### src/rtl/aftab_dawu_pkg.sv
// rtl/aftab_dawu_pkg.sv - shared types and helpers for the multilane data-adjustment write unit
package aftab_dawu_pkg;

  localparam logic [1:0] SZ_BYTE = 2'b00;
  localparam logic [1:0] SZ_HALF = 2'b01;
  localparam logic [1:0] SZ_WORD = 2'b10;

  typedef enum logic {
    IDLE  = 1'b0,
    WRITE = 1'b1
  } dawu_state_t;

  // Store size in bytes; the reserved encoding behaves as a word.
  function automatic logic [2:0] size_bytes(input logic [1:0] sz);
    case (sz)
      SZ_BYTE: return 3'd1;
      SZ_HALF: return 3'd2;
      default: return 3'd4;
    endcase
  endfunction

endpackage

### src/rtl/aftab_dawu_lane_mask.sv
// rtl/aftab_dawu_lane_mask.sv - per-beat byte count, byte enables and lane steering
module aftab_dawu_lane_mask #(
  parameter int XLEN      = 32,
  parameter int MEM_BYTES = 4,
  parameter int OFF_W     = (MEM_BYTES > 1) ? $clog2(MEM_BYTES) : 1
) (
  input  logic [OFF_W-1:0]       off,
  input  logic [2:0]             remR,
  input  logic [XLEN-1:0]        dataR,
  output logic [2:0]             n,
  output logic [MEM_BYTES-1:0]   memByteEn,
  output logic [8*MEM_BYTES-1:0] memDataOut
);

  // Bytes that fit in this beat start at lane off; lane k carries byte k-off of the pending data.
  always_comb begin
    int off_i;
    int n_i;
    off_i      = (MEM_BYTES > 1) ? int'(off) : 0;
    n_i        = MEM_BYTES - off_i;
    if (int'(remR) < n_i) begin
      n_i = int'(remR);
    end
    n          = 3'(n_i);
    memByteEn  = '0;
    memDataOut = '0;
    for (int k = 0; k < MEM_BYTES; k++) begin
      if ((k >= off_i) && (k < off_i + n_i)) begin
        memByteEn[k]         = 1'b1;
        memDataOut[8*k +: 8] = dataR[8*(k-off_i) +: 8];
      end
    end
  end

endmodule

### src/rtl/aftab_dawu_multilane.sv
// rtl/aftab_dawu_multilane.sv - splits a core store into aligned memory beats with byte enables
module aftab_dawu_multilane
  import aftab_dawu_pkg::*;
#(
  parameter int XLEN             = 32,
  parameter int MEM_BYTES        = 4,
  parameter bit ALLOW_MISALIGNED = 1'b1
) (
  input  logic                   clk,
  input  logic                   rst,
  input  logic                   startDAWU,
  input  logic [XLEN-1:0]        addrIn,
  input  logic [XLEN-1:0]        dataIn,
  input  logic [1:0]             sizeIn,
  input  logic                   memRdy,
  output logic [XLEN-1:0]        memAddr,
  output logic [8*MEM_BYTES-1:0] memDataOut,
  output logic [MEM_BYTES-1:0]   memByteEn,
  output logic                   writeMem,
  output logic                   busy,
  output logic                   completeDAWU,
  output logic                   misaligned
);

  localparam int OFF_W = (MEM_BYTES > 1) ? $clog2(MEM_BYTES) : 1;
  localparam logic [XLEN-1:0] LANE_MASK = XLEN'(MEM_BYTES - 1);

  dawu_state_t      state_q, state_d;
  logic [XLEN-1:0]  addr_q, addr_d;
  logic [XLEN-1:0]  data_q, data_d;
  logic [2:0]       rem_q, rem_d;
  logic             busy_q, busy_d;

  logic [OFF_W-1:0]       off;
  logic [2:0]             n;
  logic [MEM_BYTES-1:0]   lane_en;
  logic [8*MEM_BYTES-1:0] lane_data;
  logic [2:0]             req_bytes;
  logic                   req_unaligned;
  logic                   reject;
  logic                   accept;
  logic                   in_write;
  logic                   last_beat;

  assign off = OFF_W'(addr_q & LANE_MASK);

  aftab_dawu_lane_mask #(
    .XLEN      (XLEN),
    .MEM_BYTES (MEM_BYTES),
    .OFF_W     (OFF_W)
  ) u_lane_mask (
    .off        (off),
    .remR       (rem_q),
    .dataR      (data_q),
    .n          (n),
    .memByteEn  (lane_en),
    .memDataOut (lane_data)
  );

  // Request qualification, beat bookkeeping and next-state selection.
  always_comb begin
    in_write      = (state_q == WRITE);
    req_bytes     = size_bytes(sizeIn);
    req_unaligned = (addrIn & XLEN'(req_bytes - 3'd1)) != '0;
    reject        = startDAWU && !in_write && !ALLOW_MISALIGNED && req_unaligned;
    accept        = startDAWU && !in_write && !reject;
    last_beat     = (rem_q == n);

    state_d = state_q;
    addr_d  = addr_q;
    data_d  = data_q;
    rem_d   = rem_q;
    case (state_q)
      IDLE: begin
        if (accept) begin
          state_d = WRITE;
          addr_d  = addrIn;
          data_d  = dataIn;
          rem_d   = req_bytes;
        end
      end
      WRITE: begin
        if (memRdy) begin
          addr_d = addr_q + XLEN'(n);
          data_d = data_q >> {n, 3'b000};
          rem_d  = rem_q - n;
          if (last_beat) begin
            state_d = IDLE;
          end
        end
      end
      default: state_d = IDLE;
    endcase
    busy_d = (state_d != IDLE);
  end

  // State and store registers; reset aborts any store in flight.
  always_ff @(posedge clk or posedge rst) begin
    if (rst) begin
      state_q <= IDLE;
      addr_q  <= '0;
      data_q  <= '0;
      rem_q   <= '0;
      busy_q  <= 1'b0;
    end else begin
      state_q <= state_d;
      addr_q  <= addr_d;
      data_q  <= data_d;
      rem_q   <= rem_d;
      busy_q  <= busy_d;
    end
  end

  // Beat outputs are forced to zero outside WRITE so IDLE and reset read as all-zero.
  always_comb begin
    busy         = busy_q;
    writeMem     = in_write;
    completeDAWU = in_write && memRdy && last_beat;
    misaligned   = reject;
    memAddr      = in_write ? (addr_q & ~LANE_MASK) : '0;
    memByteEn    = in_write ? lane_en : '0;
    memDataOut   = in_write ? lane_data : '0;
  end

endmodule

### config.mk
export PLATFORM = asap7
export DESIGN_NAME = aftab_dawu_multilane
export DESIGN_NICKNAME = d
export VERILOG_FILES = /design/src/rtl/aftab_dawu_pkg.sv /design/src/rtl/aftab_dawu_lane_mask.sv /design/src/rtl/aftab_dawu_multilane.sv
export SDC_FILE = /design/constraint.sdc
export NUM_CORES = 1
export LEC_CHECK = 0
export BUFFER_PORTS_ARGS = -buffer_cell BUFx2_ASAP7_75t_R
export CAP_MARGIN = 40
export CORE_MARGIN = 1.5
export CORE_UTILIZATION = 35
export CORNER = WC
export DETAILED_ROUTE_END_ITERATION = 12
export PLACE_DENSITY_LB_ADDON = 0.15
export SYNTH_ARGS = -nofsm -noshare
export SYNTH_HDL_FRONTEND = slang
export SYNTH_SLANG_ARGS = --single-unit
### constraint.sdc
# times in ps, capacitances in fF
create_clock -name clk -period 470 [get_ports clk]
set_input_delay 23.5 -clock clk [delete_from_list [all_inputs] [get_ports clk]]
set_output_delay 23.5 -clock clk [all_outputs]
set_load 2 [all_outputs]
==> reports/results.tsv, run 1 <==
metric	value	unit
clk root buf	BUFx4	
path depth of the worst reg2reg path	7	
share of layout cells above drive strength 1	50.7	%
first-pass GRT wire length	4.11	mm
Worst-Skew Late Latency	96	ps
wire per inst	2.38	µm
RSZ-0062 raised after global routing	true	
Layout Cells excl Fill	1181	
Max Cap Viol	0	
drt pass-1 iters	4	
Total GRT Usage	8.89	%
Hold Path Cell Cnt	4	
Final TNS setup	-395	ps
Fin. Hold Viols	0	
Die Y	19.0	µm
sequential area share after synthesis	28.8	%
vias per cell	7.23	
critical path peak fanout	5	
status	finished, violations left	
Leak Pwr	1340	nW
Max Clock Skew	7.47	ps
hold path endpoint	addr_q[16]$_DFFE_PP0P_	
Mapped Cells	729	
final worst path period share	105	%
total gr overflow	0	
VDD IR-drop max	0.00427	V
worst path required time	447	ps
Startpoint Class	register	
hold crit path type	input port to register	
total power	1.54	mW
Critical Path AT	472	ps
Mean Syn Cell Area	0.123	µm²
# IOs	142	
DIE WIDTH	19.0	µm
post-synthesis cell type count	39	
Design Area, Final	121	µm²
Slew headroom	43.7	%
die area	361	µm²
CP max stage cell	DFFASRHQNx1	
Tightest Pin Transition	180	ps
FF-to-FF Start	rem_q[1]$_DFFE_PP0P_	
CP bufs+invs	3	
r2r endpoint	addr_q[26]$_DFFE_PP0P_	
delay-heaviest family, CP	compound AO/OA/AOI/OAI gates	
Inst Count DP	1042	
Clk pin slew, worst setup/hold paths	39	ps
DRT iter0 DRCs	236	
Crit path largest cell delay	112	ps
port bufs	138	
WS Path Type	register to output port	
TritonCTS clock tree	built	
Multi-input gate area	54.3	µm²
Placeable Area	249	µm²
Netlist Area Pre-Place	89.6	µm²
drc violations	0	
fin. max-slew vios	0	
H-tree levels	3	
WHS	4.95	ps
final setup violation count	25	
f_max	2.02	GHz
Reg2Reg Setup Slack	-8	ps
Sink Count	68	
initial core utilization	35.9	%
FP Rows	58	
Final ANT Viol Nets	0	
Area after DPL	106	µm²
number of diodes	0	
Synth-to-Final Area Change	34.6	%
post-layout min period	495	ps
min setup slack post-route	-25.2	ps
post-DP HPWL	2.06	mm
Cell Chain, Critical Path	BUFx3 -> AO21x1 -> AO22x1 -> AOI211x1 -> BUFx3 -> OA21x2 -> BUFx6f	
worst hold start	addrIn[16]	
register area	25.8	µm²
largest net degree at the start of global routing	39	
Crit. End Element	output port	
fillers	1395	
Synth Register Bits	68	
vias in the first global route	7240	
total number of vias	8536	
PwrDens	12800	nW/µm²
aggregate routed wire length	2.81	mm
Inserted Clock Buffers	9	
layout net count	1131	
Synth Warn #	1	
cell mode on critical path	BUFx3	
placer congestion estimate	0.578	
CTS Buffer Depth	2	
failing checks	setup timing	
-- per-stage QoR --
stage	utilization [%]	worst slack, ps
after CTS	46.7	-26.2
after global routing	48.3	-42.8
final	48.3	-25.2
after detailed placement	42.3	21.0
after global placement	42.3	22.2
after floorplan	-	-0.149
-- cells in the final DEF, fill, tap and decap left out, types with 3 or more instances in the layout --
| cell | n |
|---|---|
| AO211x2 | 6 |
| AO221x1 | 18 |
| AOI211x1 | 13 |
| OA21x2 | 39 |
| AOI21x1 | 7 |
| NAND2x1 | 48 |
| OA211x2 | 46 |
| BUFx4 | 9 |
| OR3x1 | 26 |
| DFFASRHQNx1 | 68 |
| AO21x1 | 35 |
| BUFx6f | 46 |
| OA31x2 | 8 |
| AO22x2 | 8 |
| NOR2x1 | 59 |
| BUFx4f | 6 |
| BUFx3 | 43 |
| INVx3 | 5 |
| INVx1 | 62 |
| AO32x1 | 23 |
| AND4x2 | 3 |
| BUFx2 | 248 |
| BUFx10 | 3 |
| AO22x1 | 10 |
| AND5x1 | 3 |
| TIELOx1 | 3 |
| OR5x1 | 8 |
| OAI21x1 | 10 |
| NOR3x1 | 3 |
| TIEHIx1 | 68 |
| XNOR2x2 | 5 |
| AND3x1 | 32 |
| AND2x4 | 3 |
| OR4x1 | 22 |
| OR2x2 | 13 |
| AND2x2 | 36 |
| AND4x1 | 3 |
-- cells in the mapped netlist --
cell / instances / share of area (%)
NOR3x1: 3 / 0.54
AND4x2: 3 / 0.39
AO22x1: 10 / 1.5
AND2x2: 39 / 3.8
AND3x1: 33 / 3.2
TIEHIx1: 1 / 0.049
AO221x1: 18 / 2.9
NAND3x1: 1 / 0.18
OA211x2: 45 / 5.9
OAI22x1: 1 / 0.16
OA222x2: 1 / 0.20
OA22x2: 2 / 0.33
AOI21x1: 7 / 0.91
OR5x1: 8 / 1.0
AO22x2: 8 / 1.3
INVx1: 66 / 3.2
NOR2x1: 60 / 5.9
OR4x1: 23 / 2.6
AND5x1: 3 / 0.39
AO32x1: 23 / 3.0
TIELOx1: 1 / 0.049
XNOR2x2: 5 / 0.90
NAND2x2: 1 / 0.16
OR3x1: 26 / 2.5
OA31x2: 8 / 2.0
OAI21x1: 10 / 1.3
OR2x2: 13 / 1.3
AOI211x1: 13 / 2.5
BUFx3: 10 / 0.98
AOI22x1: 2 / 0.33
AO33x2: 1 / 0.16
AND4x1: 3 / 0.34
DFFASRHQNx1: 68 / 29
AO21x1: 37 / 3.6
AO211x2: 5 / 1.3
BUFx2: 80 / 6.5
BUFx6f: 4 / 0.65
NAND2x1: 48 / 4.7
OA21x2: 39 / 4.4
-- power by group --
| part | switching [mW] | internal (mW) | total (mW) |
|---|---|---|---|
| sequential | 0.0646 | 0.232 | 0.296 |
| combinational | 0.561 | 0.591 | 1.15 |
| clock | 0.0506 | 0.0446 | 0.0952 |
| total | 0.676 | 0.868 | 1.54 |
-- routing by layer --
| metal | wire length [µm] | vias up | global-route usage (%) |
|---|---|---|---|
| M7 | 0 | - | 0 |
| M6 | 0 | 0 | 0 |
| M5 | 106 | 0 | 2.66 |
| M3 | 1220 | 557 | 15.5 |
| M1 | - | 3195 | - |
| M4 | 256 | 91 | 2.06 |
| M2 | 1230 | 4693 | 23.6 |
-- state kept, by name, indices dropped and copies added (netlist names) --
register / flops
addr_q: 32
data_q: 32
busy: 1
rem_q: 3
-- how the worst max path moves through the flow --
stage,startpoint,to,slack [ps],cells after the start
CTS,rem_q[1]$_DFFE_PP0P_,memDataOut[16],-26,7
global route,addr_q[1]$_DFFE_PP0P_,memDataOut[16],-43,7
finish,addr_q[1]$_DFFE_PP0P_,memDataOut[16],-25,7
floorplan,rem_q[0]$_DFFE_PP0P_,data_q[15]$_DFFE_PP0P_,-0.1,9
global placement,addr_q[1]$_DFFE_PP0P_,memDataOut[23],22,7
detailed placement,rem_q[2]$_DFFE_PP0P_,data_q[13]$_DFFE_PP0P_,21,7
-- logic make-up (layout without fill, tap and decap cells) --
family | count (synthesis) | after routing | share of synthesized area, %
simple gates | 264 | 265 | 27.1
other cells | 2 | 71 | 0.0977
xor+xnor | 5 | 5 | 0.895
buf+inv | 160 | 424 | 11.4
flops | 68 | 68 | 28.8
compound gates | 230 | 232 | 31.8
-- what timing repair did --
action	in CTS	in global routing
hold endpoints to repair	92	3
setup endpoints to repair	59	74
cloned	4	4
setup buffers	18	22
gates resized for setup	78	52
hold buffers	73	3
pin swaps	7	28
-- worst reg2reg max path, stage delays in order, from the launching register on --
cell	delay (ps)
DFFASRHQNx1	115
BUFx3	42
AO211x2	43
BUFx6f	32
AO21x2	47
OR4x2	94
OR3x1	52
AO221x1	47
-- layout make-up --
type	instances	area share, %
Tie cell	71	2.58
Sequential cell	68	21.4
Clock buffer	12	1.16
Multi-Input combinational cell	502	45.0
Timing Repair Buffer	343	24.4
Inverter	66	2.48
Clock inverter	3	0.194
Tap cell	116	2.81
(Power assumes the default switching activity.)
==> inputs of run 2 (changes only) <==
--- a/config.mk
+++ b/config.mk
@@ -7,11 +7,12 @@
 export LEC_CHECK = 0
 export BUFFER_PORTS_ARGS = -buffer_cell BUFx2_ASAP7_75t_R
 export CAP_MARGIN = 40
-export CORE_MARGIN = 1.5
-export CORE_UTILIZATION = 35
+export CORE_MARGIN = 1.2
+export CORE_UTILIZATION = 50
 export CORNER = WC
 export DETAILED_ROUTE_END_ITERATION = 12
 export PLACE_DENSITY_LB_ADDON = 0.15
+export REMOVE_ABC_BUFFERS = 1
 export SYNTH_ARGS = -nofsm -noshare
 export SYNTH_HDL_FRONTEND = slang
 export SYNTH_SLANG_ARGS = --single-unit
==> reports/results.tsv, run 2 (synthesis results as in run 1) <==
metric	value	unit	change
status	finished, violations left		unchanged
failing checks	setup timing		unchanged
min setup slack post-route	-34.1	ps	was -25.2 ps
Final Util	68.8	%	was 48.3%
CP bufs+invs	5		was 3
total power	1.57	mW	was 1.54 mW
Tightest Pin Transition	190	ps	was 180 ps
H-tree levels	3		unchanged
f_max	1.98	GHz	was 2.02 GHz
delay-heaviest family, CP	buffers and inverters		was compound AO/OA/AOI/OAI gates
Synth-to-Final Area Change	35.6	%	was 34.6%
Worst-Skew Late Latency	93	ps	was 96 ps
DIE WIDTH	15.8	µm	was 19.0 µm
initial core utilization	50.7	%	was 35.9%
post-DP HPWL	1.87	mm	was 2.06 mm
TritonCTS clock tree	built		unchanged
Design Area, Final	121	µm²	about the same
Crit path largest cell delay	92	ps	was 112 ps
layout net count	1146		was 1131
critical path peak fanout	5		unchanged
drt pass-1 iters	4		unchanged
vias in the first global route	8009		was 7240
Slew headroom	40.5	%	was 43.7%
CP max stage cell	DFFASRHQNx1		unchanged
FP Rows	49		was 58
Critical Path AT	481	ps	was 472 ps
port bufs	138		unchanged
share of layout cells above drive strength 1	52.5	%	was 50.7%
PwrDens	12900	nW/µm²	was 12800 nW/µm²
commonest non-fill, non-tap cell in the layout	BUFx2		unchanged
total number of vias	8819		was 8536
Fin. Hold Viols	0		unchanged
most frequent cells in the layout	BUFx2, DFFASRHQNx1, TIEHIx1, INVx1, NOR2x1		unchanged
number of diodes	0		unchanged
Final ANT Viol Nets	0		unchanged
wire per inst	2.31	µm	was 2.38 µm
top flop regs	addr_q (32), data_q (32), rem_q (3)		unchanged
Area after DPL	105	µm²	was 106 µm²
clk root buf	BUFx4		unchanged
Cell Chain, Critical Path	BUFx3 -> BUFx2 -> NOR2x2 -> BUFx2 -> AOI211x1 -> BUFx3 -> OA21x2 -> BUFx6f		was BUFx3 -> AO21x1 -> AO22x1 -> AOI211x1 -> BUFx3 -> OA21x2 -> BUFx6f
Inserted Clock Buffers	9		unchanged
Leak Pwr	1360	nW	was 1340 nW
Clk pin slew, worst setup/hold paths	34	ps	was 39 ps
Max Cap Viol	0		unchanged
Sink Count	68		unchanged
DRT iter0 DRCs	240		was 236
Reg2Reg Setup Slack	-16	ps	was -8 ps
FF-to-FF Start	addr_q[1]$_DFFE_PP0P_		was rem_q[1]$_DFFE_PP0P_
WL M2	844	µm	was 1.23 mm
Placeable Area	176	µm²	was 249 µm²
r2r endpoint	addr_q[30]$_DFFE_PP0P_		was addr_q[26]$_DFFE_PP0P_
worst hold start	addrIn[31]		was addrIn[16]
M3 wire length	1.39	mm	was 1.22 mm
drc violations	0		unchanged
hold crit path type	input port to register		unchanged
largest net degree at the start of global routing	42		was 39
Crit. End Element	output port		unchanged
Max Clock Skew	5.95	ps	was 7.47 ps
placer congestion estimate	0.560		was 0.578
Startpoint Class	register		unchanged
total gr overflow	0		unchanged
hold path endpoint	addr_q[31]$_DFFE_PP0P_		was addr_q[16]$_DFFE_PP0P_
fin. max-slew vios	0		unchanged
aggregate routed wire length	2.72	mm	was 2.81 mm
Die Y	15.8	µm	was 19.0 µm
# IOs	142		unchanged
path depth of the worst reg2reg path	8		was 7
post-layout min period	504	ps	was 495 ps
CTS Buffer Depth	2		unchanged
Hold Path Cell Cnt	5		was 4
VDD IR-drop max	0.00426	V	was 0.00427 V
WL M4	373	µm	was 256 µm
WHS	3.59	ps	was 4.95 ps
die area	249	µm²	was 361 µm²
final setup violation count	43		was 25
first-pass GRT wire length	4.04	mm	was 4.11 mm
vias per cell	7.48		was 7.23
Total GRT Usage	12.6	%	was 8.89%
RSZ-0062 raised after global routing	true		unchanged
worst path required time	447	ps	about the same
WS Path Type	register to output port		unchanged
final worst path period share	107	%	was 105%
## run 2: cell count changes in the layout (fill, tap and decap cells not counted), moves of 3 or more
cell     previous run  this run
BUFx2             248       284
BUFx3              43        30
BUFx4               9        12
BUFx4f              6         1
BUFx6f             46        42
INVx3               5         2
NAND2x1            48        43
NAND2x2             1         6
NOR2x1             59        54
NOR2x2              1         6
## run 2: per-stage QoR
stage	TNS, ps	setup WS [ps]	std cells
CTS	-302	-33.4	1137
finish	-511	-34.1	1179
global route	-1226	-51.6	1179
global placement	0	20.8	1026
detailed placement	0	13.6	1026
floorplan	-74808	-873	704
## run 2: area by class of cell
| type | instances | area [µm²] |
|---|---|---|
| sequential | 68 | 25.8 |
| clock buffer | 16 | 1.79 |
| tap | 98 | 2.86 |
| multi-input combinational | 500 | 54.4 |
| tie | 71 | 3.11 |
| inverter | 66 | 3.03 |
| timing repair buffer | 360 | 30.5 |
| fill | 944 | 55.0 |
## run 2: worst min-delay path: stages
cell     delay [ps]
BUFx2            23
BUFx2            26
INVx1            13
AOI22x1          13
AND3x1           25
## run 2: layer usage
metal	part of all wire (%)	track usage, %	vias to the layer above
M1	-	-	3220
M2	31	26.9	4669
M3	51	27.5	813
M4	14	3.07	117
M5	4.0	3.75	0
M6	0	0	0
M7	0	0	-
## run 2: worst max-delay path by stage
stage	start	endpoint	cells past startpoint
6_report	addr_q[1]$_DFFE_PP0P_	memDataOut[21]	8
2_1_floorplan	busy$_DFF_PP0_	data_q[10]$_DFFE_PP0P_	5
3_5_place_dp	addr_q[1]$_DFFE_PP0P_	data_q[15]$_DFFE_PP0P_	8
4_1_cts	addr_q[1]$_DFFE_PP0P_	memDataOut[21]	8
3_3_place_gp	addr_q[1]$_DFFE_PP0P_	data_q[15]$_DFFE_PP0P_	8
5_1_grt	addr_q[1]$_DFFE_PP0P_	memDataOut[21]	8
## run 2: what timing repair did
| item | CTS | global route |
|---|---|---|
| gates resized for setup | 63 | 61 |
| setup buffers | 22 | 36 |
| pin swaps | 7 | 24 |
| hold buffers | 70 | 2 |
| endpoints found under the hold margin | 91 | 2 |
| cloned | 4 | 4 |
| endpoints found under the setup margin | 38 | 67 |
## run 2: power breakdown
| part | switching, mW | total, mW | internal (mW) | leakage [nW] |
|---|---|---|---|---|
| clock | 0.0486 | 0.101 | 0.0527 | 30.4 |
| combinational | 0.575 | 1.17 | 0.596 | 1170 |
| sequential | 0.0606 | 0.293 | 0.232 | 159 |
==> inputs of run 3 (changes only) <==
--- a/config.mk
+++ b/config.mk
@@ -8,11 +8,13 @@
 export BUFFER_PORTS_ARGS = -buffer_cell BUFx2_ASAP7_75t_R
 export CAP_MARGIN = 40
 export CORE_MARGIN = 1.2
-export CORE_UTILIZATION = 50
+export CORE_UTILIZATION = 51
 export CORNER = WC
 export DETAILED_ROUTE_END_ITERATION = 12
 export PLACE_DENSITY_LB_ADDON = 0.15
 export REMOVE_ABC_BUFFERS = 1
 export SYNTH_ARGS = -nofsm -noshare
 export SYNTH_HDL_FRONTEND = slang
+export SYNTH_HIERARCHICAL = 1
+export SYNTH_MINIMUM_KEEP_SIZE = 0
 export SYNTH_SLANG_ARGS = --single-unit
==> reports/results.tsv, run 3 <==
metric	value	unit	change
path depth of the worst reg2reg path	11		was 8
largest family of logic cells by synthesized area	simple AND/OR/NAND/NOR gates		was compound AO/OA/AOI/OAI gates
drc violations	0		unchanged
worst path required time	529	ps	was 447 ps
Tightest Pin Transition	248	ps	was 190 ps
xor/xnor share of the synthesized area	1.64	%	was 0.895%
WS Path Type	register to register		was register to output port
H-tree levels	3		unchanged
most frequent cells in the layout	BUFx2, AND2x2, DFFASRHQNx1, TIEHIx1, INVx1		was BUFx2, DFFASRHQNx1, TIEHIx1, INVx1, NOR2x1
post-layout min period	588	ps	was 504 ps
Fin. Hold Viols	0		unchanged
DRT iter0 DRCs	224		was 240
Final ANT Viol Nets	0		unchanged
Synth-to-Final Area Change	35.5	%	was 35.6%
FF-to-FF Start	addr_q[1]$_DFFE_PP0P_		unchanged
post-synthesis cell type count	39		unchanged
final worst path period share	125	%	was 107%
post-DP HPWL	1.72	mm	was 1.87 mm
post-synthesis compound-gate area fraction	26.8	%	was 31.8%
drt pass-1 iters	4		unchanged
TritonCTS clock tree	built		unchanged
sequential area share after synthesis	29.3	%	was 28.8%
worst hold start	addrIn[20]		was addrIn[31]
Adder-Cell Fraction of Synth Area	0.763	%	was 0%
port bufs	138		unchanged
# IOs	142		unchanged
Inserted Clock Buffers	9		unchanged
Reg2Reg Setup Slack	-118	ps	was -16 ps
Placeable Area	169	µm²	was 176 µm²
clk root buf	BUFx4		unchanged
FP Rows	48		was 49
commonest non-fill, non-tap cell in the layout	BUFx2		unchanged
Netlist Area Pre-Place	87.8	µm²	was 89.6 µm²
fillers	919		was 944
Critical Path AT	647	ps	was 481 ps
Startpoint Class	register		unchanged
Max Cap Viol	0		unchanged
vias in the first global route	8141		was 8009
die area	241	µm²	was 249 µm²
synth top area cells	DFFASRHQNx1, AND2x2, AO21x1		was DFFASRHQNx1, BUFx2, NOR2x1
Mapped Cells	728		was 729
RSZ-0062 raised after global routing	true		unchanged
critical path peak fanout	5		unchanged
min setup slack post-route	-118	ps	was -34.1 ps
Synth Warn #	33		was 1
Sink Count	68		unchanged
register area	25.8	µm²	unchanged
placer congestion estimate	0.562		was 0.560
post-synth top area cell	DFFASRHQNx1		unchanged
DIE WIDTH	15.5	µm	was 15.8 µm
Multi-input gate area	52.8	µm²	was 54.4 µm²
most numerous cell in the Yosys netlist	AND2x2		was BUFx2
total number of vias	8526		was 8819
Max Clock Skew	6.24	ps	was 5.95 ps
Synth Register Bits	68		unchanged
vias per cell	7.21		was 7.48
CTS Buffer Depth	2		unchanged
failing checks	setup timing		unchanged
number of diodes	0		unchanged
top cell type's share of synthesized area	29.3	%	was 28.8%
r2r endpoint	addr_q[9]$_DFFE_PP0P_		was addr_q[30]$_DFFE_PP0P_
post-synthesis simple-gate area fraction	29.4	%	was 27.1%
aggregate routed wire length	2.61	mm	was 2.72 mm
Final Util	70.3	%	was 68.8%
first-pass GRT wire length	4.03	mm	was 4.04 mm
PwrDens	13500	nW/µm²	was 12900 nW/µm²
total power	1.61	mW	was 1.57 mW
Synth async-reset ratio	100	%	unchanged
Die Y	15.5	µm	was 15.8 µm
VDD IR-drop max	0.00527	V	was 0.00426 V
Post-synth top cells	AND2x2, INVx1, DFFASRHQNx1		was BUFx2, DFFASRHQNx1, INVx1
share of layout cells above drive strength 1	54.3	%	was 52.5%
largest net degree at the start of global routing	51		was 42
Clk pin slew, worst setup/hold paths	35	ps	was 34 ps
top flop regs	addr_q (32), data_q (32), rem_q (3)		unchanged
Worst-Skew Late Latency	94	ps	was 93 ps
Main synth FF type	DFFASRHQNx1		unchanged
Layout Cells excl Fill	1182		was 1179
Mean Syn Cell Area	0.121	µm²	was 0.123 µm²
WHS	3.96	ps	was 3.59 ps
f_max	1.70	GHz	was 1.98 GHz
final setup violation count	103		was 43
total gr overflow	0		unchanged
layout net count	1153		was 1146
hold path endpoint	addr_q[20]$_DFFE_PP0P_		was addr_q[31]$_DFFE_PP0P_
Leak Pwr	1380	nW	was 1360 nW
wire per inst	2.21	µm	was 2.31 µm
hold crit path type	input port to register		unchanged
Slew headroom	22.6	%	was 40.5%
initial core utilization	51.9	%	was 50.7%
fin. max-slew vios	0		unchanged
Hold Path Cell Cnt	5		unchanged
Crit. End Element	register		was output port
Total GRT Usage	12.8	%	was 12.6%
status	finished, violations left		unchanged
Inst Count DP	1039		was 1026
[run 3: cells by family (layout without fill, tap and decap cells)]
logic type,count (synthesis),after routing
AND/OR/NAND/NOR,281,284
AO/OA/AOI/OAI,207,208
buffers and inverters,157,442
flip-flops,68,68
XOR/XNOR,9,9
adder cells (fa/ha/maj),4,4
other,2,71
[run 3: area by class of cell]
type	instances	share of cell area (%)
Inverter	71	2.78
Multi-Input combinational cell	505	44.3
Clock inverter	3	0.184
Tap cell	96	2.35
Clock buffer	13	1.30
Sequential cell	68	21.7
Tie cell	71	2.61
Timing Repair Buffer	355	24.8
[run 3: where the power goes]
group	internal, mW	switching (mW)
registers	0.214	0.0330
clock network	0.0487	0.0515
logic	0.672	0.591
total	0.935	0.675
[run 3: critical path: stages (launching register included)]
cell	delay [ps]
DFFASRHQNx1	103
INVx2	34
NOR2x1	31
AND2x4	40
NOR2x2	25
INVx2	18
OA211x2	60
OR4x1	85
BUFx6f	43
OR4x1	53
XNOR2x2	42
OAI21x1	17
[run 3: worst max-delay path by stage]
| stage | start | to | depth (start not counted) |
|---|---|---|---|
| after CTS | addr_q[0]$_DFFE_PP0P_ | addr_q[30]$_DFFE_PP0P_ | 12 |
| after floorplan | busy$_DFF_PP0_ | addr_q[8]$_DFFE_PP0P_ | 6 |
| after global routing | addr_q[1]$_DFFE_PP0P_ | addr_q[9]$_DFFE_PP0P_ | 11 |
| after global placement | addr_q[1]$_DFFE_PP0P_ | addr_q[9]$_DFFE_PP0P_ | 11 |
| final | addr_q[1]$_DFFE_PP0P_ | addr_q[9]$_DFFE_PP0P_ | 11 |
| after detailed placement | addr_q[1]$_DFFE_PP0P_ | addr_q[9]$_DFFE_PP0P_ | 11 |
[run 3: stage by stage]
stage	area, µm²	setup slack (ps)	setup TNS, ps
4_1_cts	117	-108	-7259
6_report	119	-118	-8072
5_1_grt	119	-127	-9221
3_3_place_gp	104	-150	-5937
2_1_floorplan	83.5	-979	-91670
3_5_place_dp	104	-159	-6557
[run 3: timing repair]
item,CTS,global route
endpoints found under the hold margin,110,1
resized for setup,102,25
pin swaps,40,34
cloned,11,1
hold buffers,81,1
setup endpoints to repair,124,118
setup buffers,25,17
[run 3: metal layers]
layer	up-vias	track usage, %	wire length [µm]
M1	3166	-	-
M2	4572	26.9	842
M3	707	28.8	1390
M4	81	2.49	291
M5	0	3.69	89
M6	0	0	0
M7	-	0	0
